**src/rtl/vc_flit_queue_if.sv**
```systemverilog
// Flit type package and the push/pop port bundle of vc_flit_queue.
// The queue takes the slave modport; the producer/consumer side takes master.
package types;
  typedef struct packed {
    logic [7:0]  src_id;
    logic [7:0]  dst_id;
    logic [15:0] payload;
  } flit_t;
endpackage

interface vc_flit_queue_if #(
  parameter int unsigned NUM_VC = 4,
  parameter int unsigned DEPTH  = 4
);
  localparam int unsigned VC_W  = (NUM_VC > 1) ? $clog2(NUM_VC) : 1;
  localparam int unsigned CNT_W = $clog2(DEPTH + 1);

  types::flit_t              pushed_flit;
  logic [VC_W-1:0]           pushed_vc;
  logic                      pushed_flit_valid;
  logic                      pushed_flit_ready;
  logic [NUM_VC-1:0]         vc_ready;
  logic                      poped_flit_ready;
  logic                      poped_flit_valid;
  types::flit_t              poped_flit;
  logic [VC_W-1:0]           poped_vc;
  logic [NUM_VC*CNT_W-1:0]   vc_count;

  modport master (
    output pushed_flit, pushed_vc, pushed_flit_valid, poped_flit_ready,
    input  pushed_flit_ready, vc_ready, poped_flit_valid, poped_flit, poped_vc, vc_count
  );

  modport slave (
    input  pushed_flit, pushed_vc, pushed_flit_valid, poped_flit_ready,
    output pushed_flit_ready, vc_ready, poped_flit_valid, poped_flit, poped_vc, vc_count
  );
endinterface

```
**src/rtl/vc_flit_queue.sv**
```systemverilog
// Multi-VC flit buffer: NUM_VC FIFOs drained through one port by a locking round-robin arbiter.
// Define VC_FLIT_QUEUE_CREDIT_EN to add the registered credit_valid/credit_vc return.
module vc_flit_queue #(
  parameter int unsigned NUM_VC = 4,
  parameter int unsigned DEPTH  = 4,
  localparam int unsigned VC_W  = (NUM_VC > 1) ? $clog2(NUM_VC) : 1
) (
  input  logic            clk,
  input  logic            rst_n,
  vc_flit_queue_if.slave  q
`ifdef VC_FLIT_QUEUE_CREDIT_EN
  ,
  output logic            credit_valid,
  output logic [VC_W-1:0] credit_vc
`endif
);
  localparam int unsigned PTR_W = $clog2(DEPTH);
  localparam int unsigned CNT_W = $clog2(DEPTH + 1);
  localparam logic [CNT_W-1:0] Full = CNT_W'(DEPTH);

  typedef enum logic [0:0] {StFree, StLocked} arb_state_e;

  types::flit_t      mem_q [NUM_VC][DEPTH];
  logic [PTR_W-1:0]  wr_ptr_q [NUM_VC];
  logic [PTR_W-1:0]  wr_ptr_d [NUM_VC];
  logic [PTR_W-1:0]  rd_ptr_q [NUM_VC];
  logic [PTR_W-1:0]  rd_ptr_d [NUM_VC];
  logic [CNT_W-1:0]  cnt_q [NUM_VC];
  logic [CNT_W-1:0]  cnt_d [NUM_VC];
  logic [VC_W-1:0]   rr_q, rr_d;
  logic [VC_W-1:0]   lock_vc_q, lock_vc_d;
  arb_state_e        state_q, state_d;

  logic [NUM_VC-1:0] vc_rdy;
  logic [NUM_VC-1:0] push_sel;
  logic [NUM_VC-1:0] pop_sel;
  logic [VC_W-1:0]   free_vc;
  logic [VC_W-1:0]   grant;
  logic              any_busy;
  logic              offer;
  logic              pop_fire;

  // Readiness looks only at registered counts, so a full VC refuses even while popped.
  always_comb begin
    vc_rdy              = '0;
    push_sel            = '0;
    q.pushed_flit_ready = 1'b0;
    for (int i = 0; i < NUM_VC; i++) begin
      vc_rdy[i] = (cnt_q[i] != Full);
      if (q.pushed_vc == VC_W'(i)) begin
        q.pushed_flit_ready = vc_rdy[i];
        push_sel[i]         = q.pushed_flit_valid && vc_rdy[i];
      end
    end
  end

  assign q.vc_ready = vc_rdy;

  always_comb begin
    q.vc_count = '0;
    for (int i = 0; i < NUM_VC; i++) begin
      q.vc_count[i*CNT_W +: CNT_W] = cnt_q[i];
    end
  end

  // Round-robin search starting at rr_q; only used while no grant is locked.
  always_comb begin
    free_vc  = '0;
    any_busy = 1'b0;
    for (int k = 0; k < NUM_VC; k++) begin
      if (!any_busy && cnt_q[(int'(rr_q) + k) % int'(NUM_VC)] != '0) begin
        any_busy = 1'b1;
        free_vc  = VC_W'((int'(rr_q) + k) % int'(NUM_VC));
      end
    end
  end

  always_comb begin
    grant              = (state_q == StLocked) ? lock_vc_q : free_vc;
    offer              = (state_q == StLocked) || any_busy;
    q.poped_flit_valid = offer;
    q.poped_vc         = grant;
    q.poped_flit       = mem_q[grant][rd_ptr_q[grant]];
    pop_fire           = offer && q.poped_flit_ready;
  end

  always_comb begin
    state_d   = state_q;
    lock_vc_d = lock_vc_q;
    rr_d      = rr_q;
    unique case (state_q)
      StFree: begin
        if (offer && !q.poped_flit_ready) begin
          state_d   = StLocked;
          lock_vc_d = grant;
        end
      end
      StLocked: begin
        if (q.poped_flit_ready) state_d = StFree;
      end
      default: state_d = StFree;
    endcase
    if (pop_fire) rr_d = VC_W'((int'(grant) + 1) % int'(NUM_VC));
  end

  always_comb begin
    pop_sel = '0;
    for (int i = 0; i < NUM_VC; i++) begin
      pop_sel[i]  = pop_fire && (grant == VC_W'(i));
      wr_ptr_d[i] = wr_ptr_q[i] + PTR_W'(push_sel[i]);
      rd_ptr_d[i] = rd_ptr_q[i] + PTR_W'(pop_sel[i]);
      cnt_d[i]    = cnt_q[i] + CNT_W'(push_sel[i]) - CNT_W'(pop_sel[i]);
    end
  end

  // Storage is deliberately left out of reset.
  always_ff @(posedge clk) begin
    for (int i = 0; i < NUM_VC; i++) begin
      if (push_sel[i]) mem_q[i][wr_ptr_q[i]] <= q.pushed_flit;
    end
  end

  always_ff @(posedge clk or negedge rst_n) begin
    if (!rst_n) begin
      for (int i = 0; i < NUM_VC; i++) begin
        wr_ptr_q[i] <= '0;
        rd_ptr_q[i] <= '0;
        cnt_q[i]    <= '0;
      end
      rr_q      <= '0;
      lock_vc_q <= '0;
      state_q   <= StFree;
    end else begin
      for (int i = 0; i < NUM_VC; i++) begin
        wr_ptr_q[i] <= wr_ptr_d[i];
        rd_ptr_q[i] <= rd_ptr_d[i];
        cnt_q[i]    <= cnt_d[i];
      end
      rr_q      <= rr_d;
      lock_vc_q <= lock_vc_d;
      state_q   <= state_d;
    end
  end

`ifdef VC_FLIT_QUEUE_CREDIT_EN
  always_ff @(posedge clk or negedge rst_n) begin
    if (!rst_n) begin
      credit_valid <= 1'b0;
      credit_vc    <= '0;
    end else begin
      credit_valid <= pop_fire;
      if (pop_fire) credit_vc <= grant;
    end
  end
`endif
endmodule

```
**src/flat_wrapper.sv**
```systemverilog
// flat-port wrapper written by rule: the top's interface ports become plain ports
module vc_flit_queue_flat 
#(
  parameter int unsigned NUM_VC = 4,
  parameter int unsigned DEPTH  = 4,
  localparam int unsigned VC_W  = (NUM_VC > 1) ? $clog2(NUM_VC) : 1
)
  (clk, rst_n, q_pushed_flit, q_pushed_vc, q_pushed_flit_valid, q_poped_flit_ready, q_pushed_flit_ready, q_vc_ready, q_poped_flit_valid, q_poped_flit, q_poped_vc, q_vc_count);
  vc_flit_queue_if #(.NUM_VC(NUM_VC), .DEPTH(DEPTH)) q_i ();
  input  logic clk;
  input  logic rst_n;
  input wire logic [$bits(q_i.pushed_flit)-1:0] q_pushed_flit;
  input wire logic [$bits(q_i.pushed_vc)-1:0] q_pushed_vc;
  input wire logic [$bits(q_i.pushed_flit_valid)-1:0] q_pushed_flit_valid;
  input wire logic [$bits(q_i.poped_flit_ready)-1:0] q_poped_flit_ready;
  output wire logic [$bits(q_i.pushed_flit_ready)-1:0] q_pushed_flit_ready;
  output wire logic [$bits(q_i.vc_ready)-1:0] q_vc_ready;
  output wire logic [$bits(q_i.poped_flit_valid)-1:0] q_poped_flit_valid;
  output wire logic [$bits(q_i.poped_flit)-1:0] q_poped_flit;
  output wire logic [$bits(q_i.poped_vc)-1:0] q_poped_vc;
  output wire logic [$bits(q_i.vc_count)-1:0] q_vc_count;
  assign q_i.pushed_flit = q_pushed_flit;
  assign q_i.pushed_vc = q_pushed_vc;
  assign q_i.pushed_flit_valid = q_pushed_flit_valid;
  assign q_i.poped_flit_ready = q_poped_flit_ready;
  assign q_pushed_flit_ready = q_i.pushed_flit_ready;
  assign q_vc_ready = q_i.vc_ready;
  assign q_poped_flit_valid = q_i.poped_flit_valid;
  assign q_poped_flit = q_i.poped_flit;
  assign q_poped_vc = q_i.poped_vc;
  assign q_vc_count = q_i.vc_count;
  vc_flit_queue #(.NUM_VC(NUM_VC), .DEPTH(DEPTH)) u_core (.clk(clk), .rst_n(rst_n), .q(q_i));
endmodule
```
**config.mk**
```make
export PLATFORM = ihp-sg13g2
export DESIGN_NAME = vc_flit_queue_flat
export DESIGN_NICKNAME = d
export VERILOG_FILES = /design/src/rtl/vc_flit_queue_if.sv /design/src/rtl/vc_flit_queue.sv /design/src/flat_wrapper.sv
export SDC_FILE = /design/constraint.sdc
export NUM_CORES = 1
export LEC_CHECK = 0
export ABC_CLOCK_PERIOD_IN_PS = 1900
export BUFFER_PORTS_ARGS = -buffer_cell sg13g2_buf_2
export CAP_MARGIN = 20
export CORE_MARGIN = 17
export CORE_UTILIZATION = 55
export CTS_CLUSTER_SIZE = 5
export DETAILED_ROUTE_END_ITERATION = 10
export GPL_TIMING_DRIVEN = 0
export PLACE_DENSITY = 0.8
export SLEW_MARGIN = 0
export SYNTH_ARGS = -nofsm -noshare
export SYNTH_HDL_FRONTEND = slang
export SYNTH_SLANG_ARGS = --single-unit
export TNS_END_PERCENT = 20
```
**constraint.sdc**
```tcl
create_clock -name clk -period 1.9 [get_ports clk]
set_input_delay 0.19 -clock clk [delete_from_list [all_inputs] [get_ports clk]]
set_output_delay 0.19 -clock clk [all_outputs]
set_load 0.01 [all_outputs]
```
Word-level counts from Yosys, hierarchy flattened
Memory sizes are Yosys's and may differ from the RTL's.
Cells that the tools add are included.
{"block": "op_classes", "n_addsub": 20, "order_cmp": 14, "n_eq_ne": 10, "muxes": 63, "n_bitwise": 14, "n_reduce_logical": 35}
{"cell": "$mux W128", "n": 10}
{"cell": "$reduce_or A128 Y1", "n": 3}
{"cell": "$demux W32 S2", "n": 4}
{"cell": "$mux W32", "n": 6}
{"cell": "$ge A32 B3 Y1 const B", "n": 4}
{"cell": "$not A32 Y32", "n": 3}
{"cell": "$bmux W32 S2", "n": 1}
{"cell": "$not A2 Y32", "n": 1}
{"cell": "$bmux W3 S2", "n": 4}
{"cell": "$mux W3", "n": 8}
{"cell": "$mux W2", "n": 10}
{"cell": "$ge A3 B3 Y1 const B", "n": 6}
{"cell": "$mux W1", "n": 18}
{"cell": "$not A2 Y3", "n": 6}
{"cell": "$logic_and A1 B1 Y1", "n": 17}
{"cell": "$add A2 B1 Y2", "n": 8}
{"cell": "$add A3 B1 Y3", "n": 4}
{"cell": "$lt A3 B1 Y1 const B", "n": 4}
{"cell": "$ne A3 B3 Y1 const B", "n": 4}
{"cell": "$reduce_bool A3 Y1", "n": 4}
{"cell": "$sub A3 B1 Y3", "n": 4}
{"cell": "$eq A2 B2 Y1 const B", "n": 4}
{"cell": "$reduce_or A2 Y1", "n": 3}
{"cell": "$add A2 B1 Y2 const B", "n": 2}
{"cell": "10 further kinds", "n": 18}
{"block": "word_totals", "reg_bits": 33, "mem_bits_rw": 512, "out_inout_bits": 52, "word_cells": 172, "n_memories": 1}
{"name": "u_core.mem_q", "depth": 4, "word_bits": 128, "read_ports": 1, "rd_ports_with_merged_regs": 0, "write_ports": 1, "line": "vc_flit_queue.sv:23", "rtl": "types::flit_t mem_q [NUM_VC][DEPTH];"}

Depth between registers and ports, before layout
Gate-level depths: netlist (run 1).
{"block": "logic_depth", "ltp_word": 25, "mapped_depth": 15}

Least setup slack after synthesis (run 1)
No wires, ideal clock.
{"block": "synth_timing", "path_type": "register to output", "startpoint": "register u_core.cnt_q (netlist bit u_core.q.vc_count[0])", "endpoint": "output port q_poped_flit[23]", "t_arrival_ns": 1.852, "slack_ns": -0.142, "stages_incl_launch_ff": 15, "path_buffers": 6, "path_cell_list": "dfrbpq_1 > buf_8 > or3_1 > buf_4 > a221oi_1 > o21ai_1 > and2_1 > buf_8 > mux4_1 > buf_8 > buf_16 > buf_16 > mux2_1 > a22oi_1 > nand4_1"}
{"block": "synth_via", "elab_chain_cells": 23, "elab_cells_between_ends": 39, "classes_between": "26 x mux; 2 x bitwise; 10 x reduce/logical; 1 x memory"}
{"element": "start, declared", "line": "vc_flit_queue.sv:28", "rtl": "logic [CNT_W-1:0] cnt_q [NUM_VC];"}
{"element": "start signal, assigned by index", "line": "vc_flit_queue.sv:137", "rtl": "cnt_q[i] <= cnt_d[i];"}
{"element": "$bmux W3 S2", "line": "vc_flit_queue.sv:71", "rtl": "if (!any_busy && cnt_q[(int'(rr_q) + k) % int'(NUM_VC)] != '0) begin"}
{"element": "$mux W3 (not written as such) (2 in a row)", "line": "vc_flit_queue.sv:71"}
{"element": "$reduce_bool A3 Y1", "line": "vc_flit_queue.sv:71"}
{"element": "$mux W1", "line": "vc_flit_queue.sv:71"}
{"element": "$logic_not A1 Y1", "line": "vc_flit_queue.sv:71"}
{"element": "$logic_and A1 B1 Y1", "line": "vc_flit_queue.sv:71"}
{"element": "$mux W1", "line": "vc_flit_queue.sv:71"}
{"element": "$logic_not A1 Y1", "line": "vc_flit_queue.sv:71"}
{"element": "[... 4 more ...]"}
{"element": "$mux W2 *", "line": "vc_flit_queue.sv:71"}
{"element": "$mux W2 *", "line": "vc_flit_queue.sv:79", "rtl": "grant = (state_q == StLocked) ? lock_vc_q : free_vc;"}
{"element": "$not A2 Y3 (not written as such)", "line": "vc_flit_queue.sv:83", "rtl": "q.poped_flit = mem_q[grant][rd_ptr_q[grant]];"}
{"element": "$bmux W2 S2", "line": "vc_flit_queue.sv:83"}
{"element": "$mux W2 (not written as such) (2 in a row)", "line": "vc_flit_queue.sv:83"}
{"element": "$not A2 Y3 (not written as such)", "line": "vc_flit_queue.sv:83"}
{"element": "$bmux W32 S2 *", "line": "vc_flit_queue.sv:83"}
{"element": "$mux W32 (not written as such) * (2 in a row)", "line": "vc_flit_queue.sv:83"}
{"element": "end, declared", "line": "flat_wrapper.sv:19", "rtl": "output wire logic [$bits(q_i.poped_flit)-1:0] q_poped_flit;"}
Mark *: on every way between the ends. The rest lies on a longest branch, timed or not. The select of a mux whose other input is x is not followed.

Worst setup path in the final report (run 1)
{"block": "layout_timing", "startpoint": "register u_core.cnt_q (netlist bit u_core.q.vc_count[4])", "endpoint": "output port q_poped_flit[30]"}
Same word-level chain as after synthesis.

==> results of run 1 <==
## state kept, by name, indices dropped and copies added (netlist names)
register	flops
u_core.rd_ptr_q	8
u_core.state_q	1
u_core.q.vc_count	12
u_core.wr_ptr_q	8
u_core.mem_q	512
u_core.rr_q	2
u_core.lock_vc_q	2
## placed cells by master (no fill, tap or decap), drive strengths merged, types with 6 or more instances in the layout
master / n
o21ai: 14
nand2b: 6
tiehi: 512
nand2: 13
dfrbpq: 545
buf: 625
and2: 8
nor3: 20
nand3: 13
xor2: 8
nor2b: 7
mux2: 770
nor2: 14
nand3b: 8
nand4: 35
a22oi: 132
xnor2: 18
a21oi: 6
and3: 7
inv: 19
## cell families (layout without fill, tap and decap cells)
| kind of cell | Yosys count | in the layout |
|---|---|---|
| and+or+nand+nor | 144 | 144 |
| muxes | 773 | 773 |
| AOI/OAI and AO/OA | 156 | 156 |
| buffers and inverters | 245 | 644 |
| xor gates and xnor gates | 26 | 26 |
| DFF | 545 | 545 |
| other | 1 | 512 |
## power groups by stage
stage / Sequential [µW] / Combinational (µW) / Clock, µW
after global placement: 24600 / 17300 / 0
after detailed placement: 25000 / 18300 / 0
after global routing: 25300 / 23000 / 14300
final: 25000 / 21800 / 13900
after CTS: 24900 / 21100 / 13900
after floorplan: 24300 / 13400 / 0
## path summary, 6_finish.rpt
| kind | slack (ns) | endpoint |
|---|---|---|
| setup / recovery | -0.95 | q_poped_flit[30] |
| max in group asynchronous | 1.25 | u_core.q.vc_count[11] |
| hold / removal | 0.06 | u_core.rr_q[0] |
| setup reg to reg | -0.82 | u_core.lock_vc_q[1] |
| hold reg to reg | 0.29 | u_core.rd_ptr_q[1] |
| min in group clk | 0.10 | u_core.state_q |
## per-layer routing
metal	vias to the layer above	track usage, %	routed length, µm
Metal1	8601	-	-
Metal2	8498	31.8	55700
Metal3	571	19.9	45400
Metal5	-	0	16
Metal4	8	0.685	5100
## cell type report
type	instances	area [µm²]	share of cell area [%]
buffer	217	2580	4.29
clock buffer	134	5890	9.79
inverter	19	112	0.187
multi-input combinational	1099	17600	29.3
sequential	545	26700	44.4
tie	512	3720	6.18
timing repair buffer	274	3520	5.86
## repair_timing
action | 4_1_cts | 5_1_grt
setup buffers | 68 | 24
resized for setup | 184 | 77
endpoints found under the setup margin | 308 | 405
pin swaps | 33 | 30
## through the flow
stage | TNS, ns | total power, µW | cell area [µm²]
2_1_floorplan | -2.86 | 37600 | 50700
3_3_place_gp | -24.21 | 41900 | 51200
3_5_place_dp | -94.16 | 43300 | 52200
4_1_cts | -30.00 | 59900 | 59800
5_1_grt | -34.64 | 62600 | 60200
6_report | -28.67 | 60700 | 60200
==> impl_metrics.json, run 1 <==
{
  "status": "finished, violations left",
  "violations": "fanout limit, setup timing",
  "synth-simple-area-share_pct": 3.05,
  "power.static_leakage_uw": 2.07,
  "num-fill-cells": 3213,
  "synth.most_common_cell": "mux2_1",
  "synthTopCellsByCount": "mux2_1 (770), dfrbpq_1 (545), buf_1 (150)",
  "hold_viol_final": 0,
  "wl_per_cell_um": 37.9,
  "yosysSeqAreaShare_pct": 56.8,
  "ys.warnings.count": 1,
  "routabilityCongestion": 0.475,
  "rsz0062_at_grt": "yes",
  "numCtsBuffers": 126,
  "max_freq_mhz": 350,
  "grt_antenna_before_repair": 0,
  "tap_cells": 0,
  "dpl.hpwl_um": 77300,
  "grt_max_degree": 17,
  "syn_inst": 1890,
  "critPathTopFamily": "buffers and inverters",
  "post-place-ws_ns": -1.33,
  "core_area_mm2": 0.0838,
  "finalNonFillerCells": 2800,
  "drc_errors": 0,
  "postRouteAntennaNets": 0,
  "cts_tree": "built",
  "powerDensity_mw_per_mm2": 1010,
  "switchingPower_uw": 14700,
  "htree_num_levels": 4,
  "num_io_pins": 90,
  "final_util_pct": 71.7,
  "startpoint_type": "flip-flop",
  "yosys-top-cells-area": "dfrbpq_1 (57%), mux2_1 (30%), a22oi_1 (3.0%), buf_1 (2.3%), buf_16 (1.7%)",
  "hold_ws_ns": 0.0645,
  "crit_chain": "buf_8 > or3_1 > a221oi_1 > o21ai_1 > and2_1 > buf_8 > mux4_1 > buf_8 > buf_16 > buf_16 > buf_8 > buf_16 > mux2_1 > a22oi_1 > nand4_1 > buf_2",
  "dr.first_iter.drc_count": 1249,
  "die_x_um": 326,
  "synth_xor_area_share_pct": 0.803,
  "yosys.cell_types.count": 34,
  "totalWireLength_um": 106000,
  "avgSynthCellArea_um2": 24.9,
  "p_sw_share_pct": 24.3,
  "first_pass_iters": 4,
  "required_ns": 1.71,
  "arrival_ns": 2.66,
  "dieArea_mm2": 0.107,
  "synth_comb_area_leader": "multiplexers",
  "drv_fanout": 1,
  "maxCapViolCount": 0,
  "setup_viol": 33,
  "max_stage_delay_ns": 0.25,
  "worstPathMaxFanout": 8,
  "power_frac_seq_pct": 41.2,
  "drive_gt1_share_pct": 14.6,
  "vias": 17700,
  "grt_pass1_wl_um": 154000,
  "initial_core_util_pct": 56.1,
  "critPathLaunch": "u_core.q.vc_count[4]",
  "finalClockSkew_ns": 0.0109,
  "dieHeight_um": 326,
  "slew_violations": 0,
  "ys_seq_elements": 545,
  "ff2ff_path_depth": 33,
  "pwr-share-comb_pct": 35.9,
  "cts_num_sinks": 545,
  "yosysTopAreaCell": "dfrbpq_1",
  "layout.nets": 2832,
  "dp_cells": 2594,
  "ctsRootBufferMaster": "buf_16",
  "grt_usage_pct": 12.8,
  "clk_latency_ns": 0.34,
  "synth_top_area_share_pct": 56.8,
  "clock_path_buffers": 3,
  "crit_path_top_delay_cell": "nand4_1",
  "cp.buffers_inverters": 8,
  "synthMuxAreaShare_pct": 30.0,
  "critPathCaptureType": "output port",
  "crit_path_frequent_cell": "buf_8",
  "synth_compound_area_share_pct": 3.56,
  "clkTransAtPathRegs_ns": 0.02,
  "diodes": 0,
  "grt_pass1_vias": 18600,
  "min_period_ns": 2.85,
  "area.growth.synth_to_final_pct": 28.0,
  "pwr-share-clk_pct": 22.9,
  "layout_setup_ws_ns": -0.953,
  "relSlewSlack_pct": 85.9,
  "intPower_uw": 45900,
  "vias_per_cell": 6.31,
  "min_path_type": "input port to asynchronous set/reset pin",
  "cp.depth": 16,
  "r2r-start": "u_core.q.vc_count[1]",
  "grt_overflow_total": 0,
  "postCtsHoldBufs": 0,
  "syn_area_mm2": 0.0470,
  "crit_type": "flip-flop to output port",
  "rows": 76,
  "synthFlopType": "dfrbpq_1",
  "fin_crit_sh_pct": 150,
  "tightest_slew_ns": 0.353,
  "ir_drop_mv": 16.2,
  "io_buffers": 55
}
(Power assumes the default switching activity.)
==> run 2, diff against run 1 <==
- GPL_TIMING_DRIVEN: 0 -> not set
- SKIP_LAST_GASP: not set -> 1
==> impl_metrics.json, run 2 (same netlist as run 1, synthesis figures left out) <==
{
  "ff_latch_area_mm2": 0.0267,
  "power.static_leakage_uw": 2.06,
  "hold_viol_final": 0,
  "violations": "fanout limit, setup timing",
  "arrival_ns": 2.38,
  "status": "finished, violations left",
  "clkTransAtPathRegs_ns": 0.02,
  "place_area_mm2": 0.0531,
  "dieArea_mm2": 0.107,
  "fin_crit_sh_pct": 135,
  "dpl.hpwl_um": 66800,
  "final_util_pct": 71.9,
  "vias": 17100,
  "crit_type": "flip-flop to output port",
  "final_area_mm2": 0.0603,
  "tap_cells": 0,
  "dieHeight_um": 326,
  "maxCapViolCount": 0,
  "rrSetupSlack_ns": -0.10,
  "wl_per_cell_um": 33.7,
  "largest_reg_flops": 512,
  "crit_end": "q_poped_flit[8]",
  "max_freq_mhz": 389,
  "dp_cells": 2617,
  "critPathLaunch": "u_core.q.vc_count[1]",
  "die_x_um": 326,
  "clk_latency_ns": 0.36,
  "ctsRootBufferMaster": "buf_16",
  "slew_violations": 0,
  "rsz0062_at_grt": "yes",
  "routabilityCongestion": 0.474,
  "tightest_slew_ns": 0.681,
  "relSlewSlack_pct": 72.8,
  "grt_antenna_before_repair": 0,
  "totalWireLength_um": 93900,
  "io_buffers": 89,
  "numCtsBuffers": 126,
  "grt_overflow_total": 0,
  "wl_metal4_um": 2670,
  "cts_tree": "built",
  "min_path_type": "input port to flip-flop",
  "initial_core_util_pct": 56.1,
  "core_area_mm2": 0.0838,
  "ff2ff_path_depth": 12,
  "vias_per_cell": 6.11,
  "layout.nets": 2820,
  "crit_path_frequent_cell": "buf_16",
  "powerDensity_mw_per_mm2": 979,
  "layout_commonest_cell": "mux2_1",
  "dr.first_iter.drc_count": 817,
  "grt_max_degree": 17,
  "grt_usage_pct": 11.4,
  "ir_drop_mv": 15.1,
  "finalClockSkew_ns": 0.0220,
  "setup_viol": 37,
  "metal2Wirelength_um": 51500,
  "first_pass_iters": 4,
  "drive_gt1_share_pct": 15.2,
  "layout_common_cells": "mux2_1 (770), dfrbpq_1 (543), tiehi (512), buf_1 (189), buf_2 (156)",
  "num_io_pins": 90,
  "min_period_ns": 2.57,
  "cts_num_sinks": 545,
  "critPathCaptureType": "output port",
  "startpoint_type": "flip-flop",
  "required_ns": 1.71,
  "metal3_length_um": 39800,
  "multi_input_area_mm2": 0.0176,
  "worstPathMaxFanout": 7,
  "crit_path_top_delay_cell": "dfrbpq_2",
  "htree_num_levels": 4,
  "num-fill-cells": 3193,
  "postRouteAntennaNets": 0,
  "finalNonFillerCells": 2789,
  "diodes": 0,
  "drv_fanout": 1,
  "grt_pass1_wl_um": 141000,
  "crit_chain": "buf_2 > nor3_2 > buf_1 > o21ai_1 > a21oi_2 > a21oi_2 > inv_4 > mux4_1 > buf_8 > buf_16 > buf_16 > buf_16 > buf_16 > mux2_1 > a22oi_1 > nand4_1 > buf_4 > buf_8",
  "drc_errors": 0,
  "clock_path_buffers": 3,
  "area.growth.synth_to_final_pct": 28.3,
  "grt_pass1_vias": 18300,
  "r2r-start": "u_core.q.vc_count[1]",
  "r2r-end": "u_core.rd_ptr_q[5]",
  "max_stage_delay_ns": 0.18,
  "rows": 76,
  "layout_setup_ws_ns": -0.673
}
==> run 2: cell count changes in the layout (fill, tap and decap cells not counted), sizes merged <==
cell / previous run / this run
buf: 625 / 599
dlygate4sd3: 0 / 15
==> run 2: power breakdown <==
group	internal, µW	switching (µW)
registers	23000	2040
logic	12700	7440
clock network	9850	4030
==> run 2: final cells by class <==
class	instances	share of cell area, %
Clock buffer	135	9.77
Inverter	19	0.186
Tie cell	512	6.16
Sequential cell	545	44.3
Timing Repair Buffer	479	10.4
Multi-Input combinational cell	1099	29.2
==> run 2: worst min-delay path by stage <==
stage / from / endpoint / slack (ns) / depth (start not counted)
floorplan: u_core.lock_vc_q[1] / u_core.lock_vc_q[1] / 0.26 / 2
global placement: u_core.lock_vc_q[1] / u_core.lock_vc_q[1] / 0.28 / 2
detailed placement: u_core.rd_ptr_q[5] / u_core.rd_ptr_q[5] / 0.28 / 1
CTS: q_pushed_flit[11] / u_core.mem_q[1][107] / 0.0001 / 2
global route: q_pushed_flit[9] / u_core.mem_q[1][105] / 0.002 / 2
finish: q_pushed_flit[16] / u_core.mem_q[0][80] / 0.06 / 2
==> run 2: timing repair <==
| item | 4_1_cts | 5_1_grt |
|---|---|---|
| pin swaps | 46 | 64 |
| hold endpoints to repair | 5 | 28 |
| setup endpoints to repair | 97 | 296 |
| setup buffers | 5 | 18 |
| hold buffers | 4 | 11 |
| gates resized for setup | 55 | 25 |
==> run 2: layer usage <==
layer | track usage, % | share of wire [%] | vias to the layer above
Metal1 | - | - | 8575
Metal2 | 28.7 | 55 | 8101
Metal3 | 17.7 | 42 | 374
Metal4 | 0.430 | 2.8 | 4
Metal5 | 0 | 0.015 | -
==> run 2: metrics by stage <==
stage | TNS [ns] | setup WS (ns) | power, µW | hold slack [ns]
after floorplan | -2.86 | -0.0910 | 37600 | 0.263
after global placement | -12.52 | -0.273 | 42100 | 0.279
after detailed placement | -13.51 | -0.526 | 42700 | 0.282
after CTS | -26.09 | -0.710 | 58200 | 0.000141
final | -19.43 | -0.673 | 59100 | 0.0570
after global routing | -45.58 | -0.884 | 61100 | 0.00159
==> run 2: worst max-delay path: cells and delay by family, from the launching register on <==
family	cells	cell delay, ns
buf+inv	10	0.88
compound gates	4	0.39
simple gates	2	0.33
mux	2	0.26
flops	1	0.18
==> run 3, diff against run 2 <==
- BUFFER_PORTS_ARGS: -buffer_cell sg13g2_buf_2 -> not set
- CORE_UTILIZATION: 55 -> 56
- DONT_BUFFER_PORTS: not set -> 1
- MAX_ROUTING_LAYER: not set -> Metal4
- RECOVER_POWER: not set -> 25
==> impl_metrics.json, run 3 (same netlist as run 1, synthesis figures left out) <==
{
  "pwr-share-comb_pct": 34.9,
  "r2r-end": "u_core.lock_vc_q[1]",
  "crit_end": "q_poped_flit[29]",
  "ir_drop_mv": 11.2,
  "rsz0062_at_grt": "yes",
  "drive_gt1_share_pct": 12.4,
  "drv_fanout": 1,
  "relSlewSlack_pct": 81.9,
  "ctsRootBufferMaster": "buf_16",
  "status": "finished, violations left",
  "grt_pass1_vias": 17900,
  "required_ns": 1.71,
  "dieHeight_um": 324,
  "dieArea_mm2": 0.105,
  "critPathTopFamily": "buffers and inverters",
  "arrival_ns": 2.54,
  "cts_tree": "built",
  "maxCapViolCount": 0,
  "cp.depth": 14,
  "p_sw_share_pct": 22.8,
  "largest_reg_flops": 512,
  "dpl.hpwl_um": 63900,
  "core_area_mm2": 0.0832,
  "diodes": 0,
  "setup_viol": 122,
  "grt_antenna_before_repair": 0,
  "power_frac_seq_pct": 41.9,
  "area.growth.synth_to_final_pct": 28.8,
  "power.static_leakage_uw": 2.03,
  "initial_core_util_pct": 56.5,
  "grt_pass1_wl_um": 139000,
  "grt_overflow_total": 0,
  "hold_viol_final": 0,
  "tightest_slew_ns": 0.455,
  "pwr-share-clk_pct": 23.2,
  "totalWireLength_um": 96900,
  "setup_tns_ns": -27.66,
  "finalClockSkew_ns": 0.00783,
  "cts_num_sinks": 545,
  "htree_num_levels": 4,
  "metal3_length_um": 40100,
  "min_path_type": "input port to flip-flop",
  "wl_per_cell_um": 35.1,
  "layout_setup_ws_ns": -0.828,
  "design_power_total_uw": 59900,
  "violations": "fanout limit, setup timing",
  "fin_crit_sh_pct": 144,
  "clock_path_buffers": 3,
  "cp.buffers_inverters": 6,
  "num-fill-cells": 3089,
  "worstPathMaxFanout": 8,
  "io_buffers": 0,
  "postRouteAntennaNets": 0,
  "first_pass_iters": 5,
  "critPathLaunch": "u_core.q.vc_count[5]",
  "drc_errors": 0,
  "tap_cells": 0,
  "slew_violations": 0,
  "min_period_ns": 2.73,
  "rrSetupSlack_ns": -0.69,
  "num_io_pins": 90,
  "crit_type": "flip-flop to output port",
  "wl_metal4_um": 3670,
  "max_stage_delay_ns": 0.26,
  "critPathCaptureType": "output port",
  "die_x_um": 324,
  "clk_latency_ns": 0.34,
  "layout.nets": 2793,
  "crit_path_frequent_cell": "buf_8",
  "max_freq_mhz": 367,
  "metal2Wirelength_um": 53100,
  "startpoint_type": "flip-flop",
  "place_area_mm2": 0.0523,
  "clkTransAtPathRegs_ns": 0.02,
  "r2r-start": "u_core.q.vc_count[5]",
  "final_util_pct": 72.8,
  "routabilityCongestion": 0.578,
  "crit_path_top_delay_cell": "nand4_1",
  "crit_chain": "or3_1 > buf_8 > a221oi_1 > o21ai_1 > and2_2 > mux4_1 > buf_8 > buf_16 > buf_8 > mux2_1 > a22oi_1 > nand4_1 > buf_4 > buf_4",
  "grt_usage_pct": 16.0,
  "layout_commonest_cell": "mux2_1",
  "powerDensity_mw_per_mm2": 990,
  "numCtsBuffers": 126,
  "intPower_uw": 46300,
  "ff2ff_path_depth": 28,
  "grt_max_degree": 34,
  "rows": 76,
  "layout_common_cells": "mux2_1 (770), dfrbpq_1 (543), tiehi (512), buf_1 (221), buf_16 (168)",
  "final_area_mm2": 0.0605,
  "vias": 17300,
  "dr.first_iter.drc_count": 967,
  "switchingPower_uw": 13600,
  "vias_per_cell": 6.27
}
[run 3: changes by cell type in the layout (fill, tap and decap cells not counted), moves of 13 or more]
cell	change
buf_2	-111
buf_4	+36
buf_1	+32
dlygate4sd3_1	+21
buf_8	-19
buf_16	+13
[run 3: metal layers]
| layer | part of all wire (%) | GRT usage [%] |
|---|---|---|
| Metal4 | 3.8 | 0.337 |
| Metal2 | 55 | 29.6 |
| Metal3 | 41 | 17.6 |
| Metal5 | 0 | - |
[run 3: what timing repair did]
item | CTS | global route
hold buffers | 36 | 0
hold endpoints to repair | 543 | 0
resized for setup | 26 | 51
setup buffers | 33 | 21
pin swaps | 26 | 74
setup endpoints to repair | 84 | 233
[run 3: how the worst min path moves through the flow]
stage	from	end	cells past startpoint
final	q_poped_flit_ready	u_core.rd_ptr_q[6]	2
after detailed placement	q_poped_flit_ready	u_core.state_q	1
after global routing	q_poped_flit_ready	u_core.rd_ptr_q[6]	2
after global placement	q_poped_flit_ready	u_core.state_q	1
after floorplan	u_core.lock_vc_q[1]	u_core.lock_vc_q[1]	2
after CTS	q_poped_flit_ready	u_core.rd_ptr_q[6]	2
[run 3: area by class of cell]
type	count	area, µm²	area share [%]
Multi-Input combinational cell	1099	17600	29.1
Sequential cell	545	26700	44.1
Timing Repair Buffer	452	6530	10.8
Inverter	19	112	0.186
Tie cell	512	3720	6.14
Clock buffer	134	5890	9.72
[run 3: through the flow]
stage | cells | hold WS [ns] | setup slack [ns]
floorplan | 2401 | 0.263 | -0.0910
CTS | 2679 | 0.0103 | -0.701
global placement | 2476 | 0.261 | -0.308
finish | 2761 | 0.0655 | -0.828
global route | 2761 | 0.0201 | -0.969
detailed placement | 2476 | 0.265 | -0.310
[run 3: power groups by stage]
| stage | logic, µW | clock network [µW] | registers, µW |
|---|---|---|---|
| finish | 20900 | 13900 | 25100 |
| global route | 22100 | 14300 | 25500 |
| CTS | 19300 | 13900 | 25000 |
| detailed placement | 18000 | 0 | 25100 |
| global placement | 17600 | 0 | 24900 |
| floorplan | 13400 | 0 | 24300 |
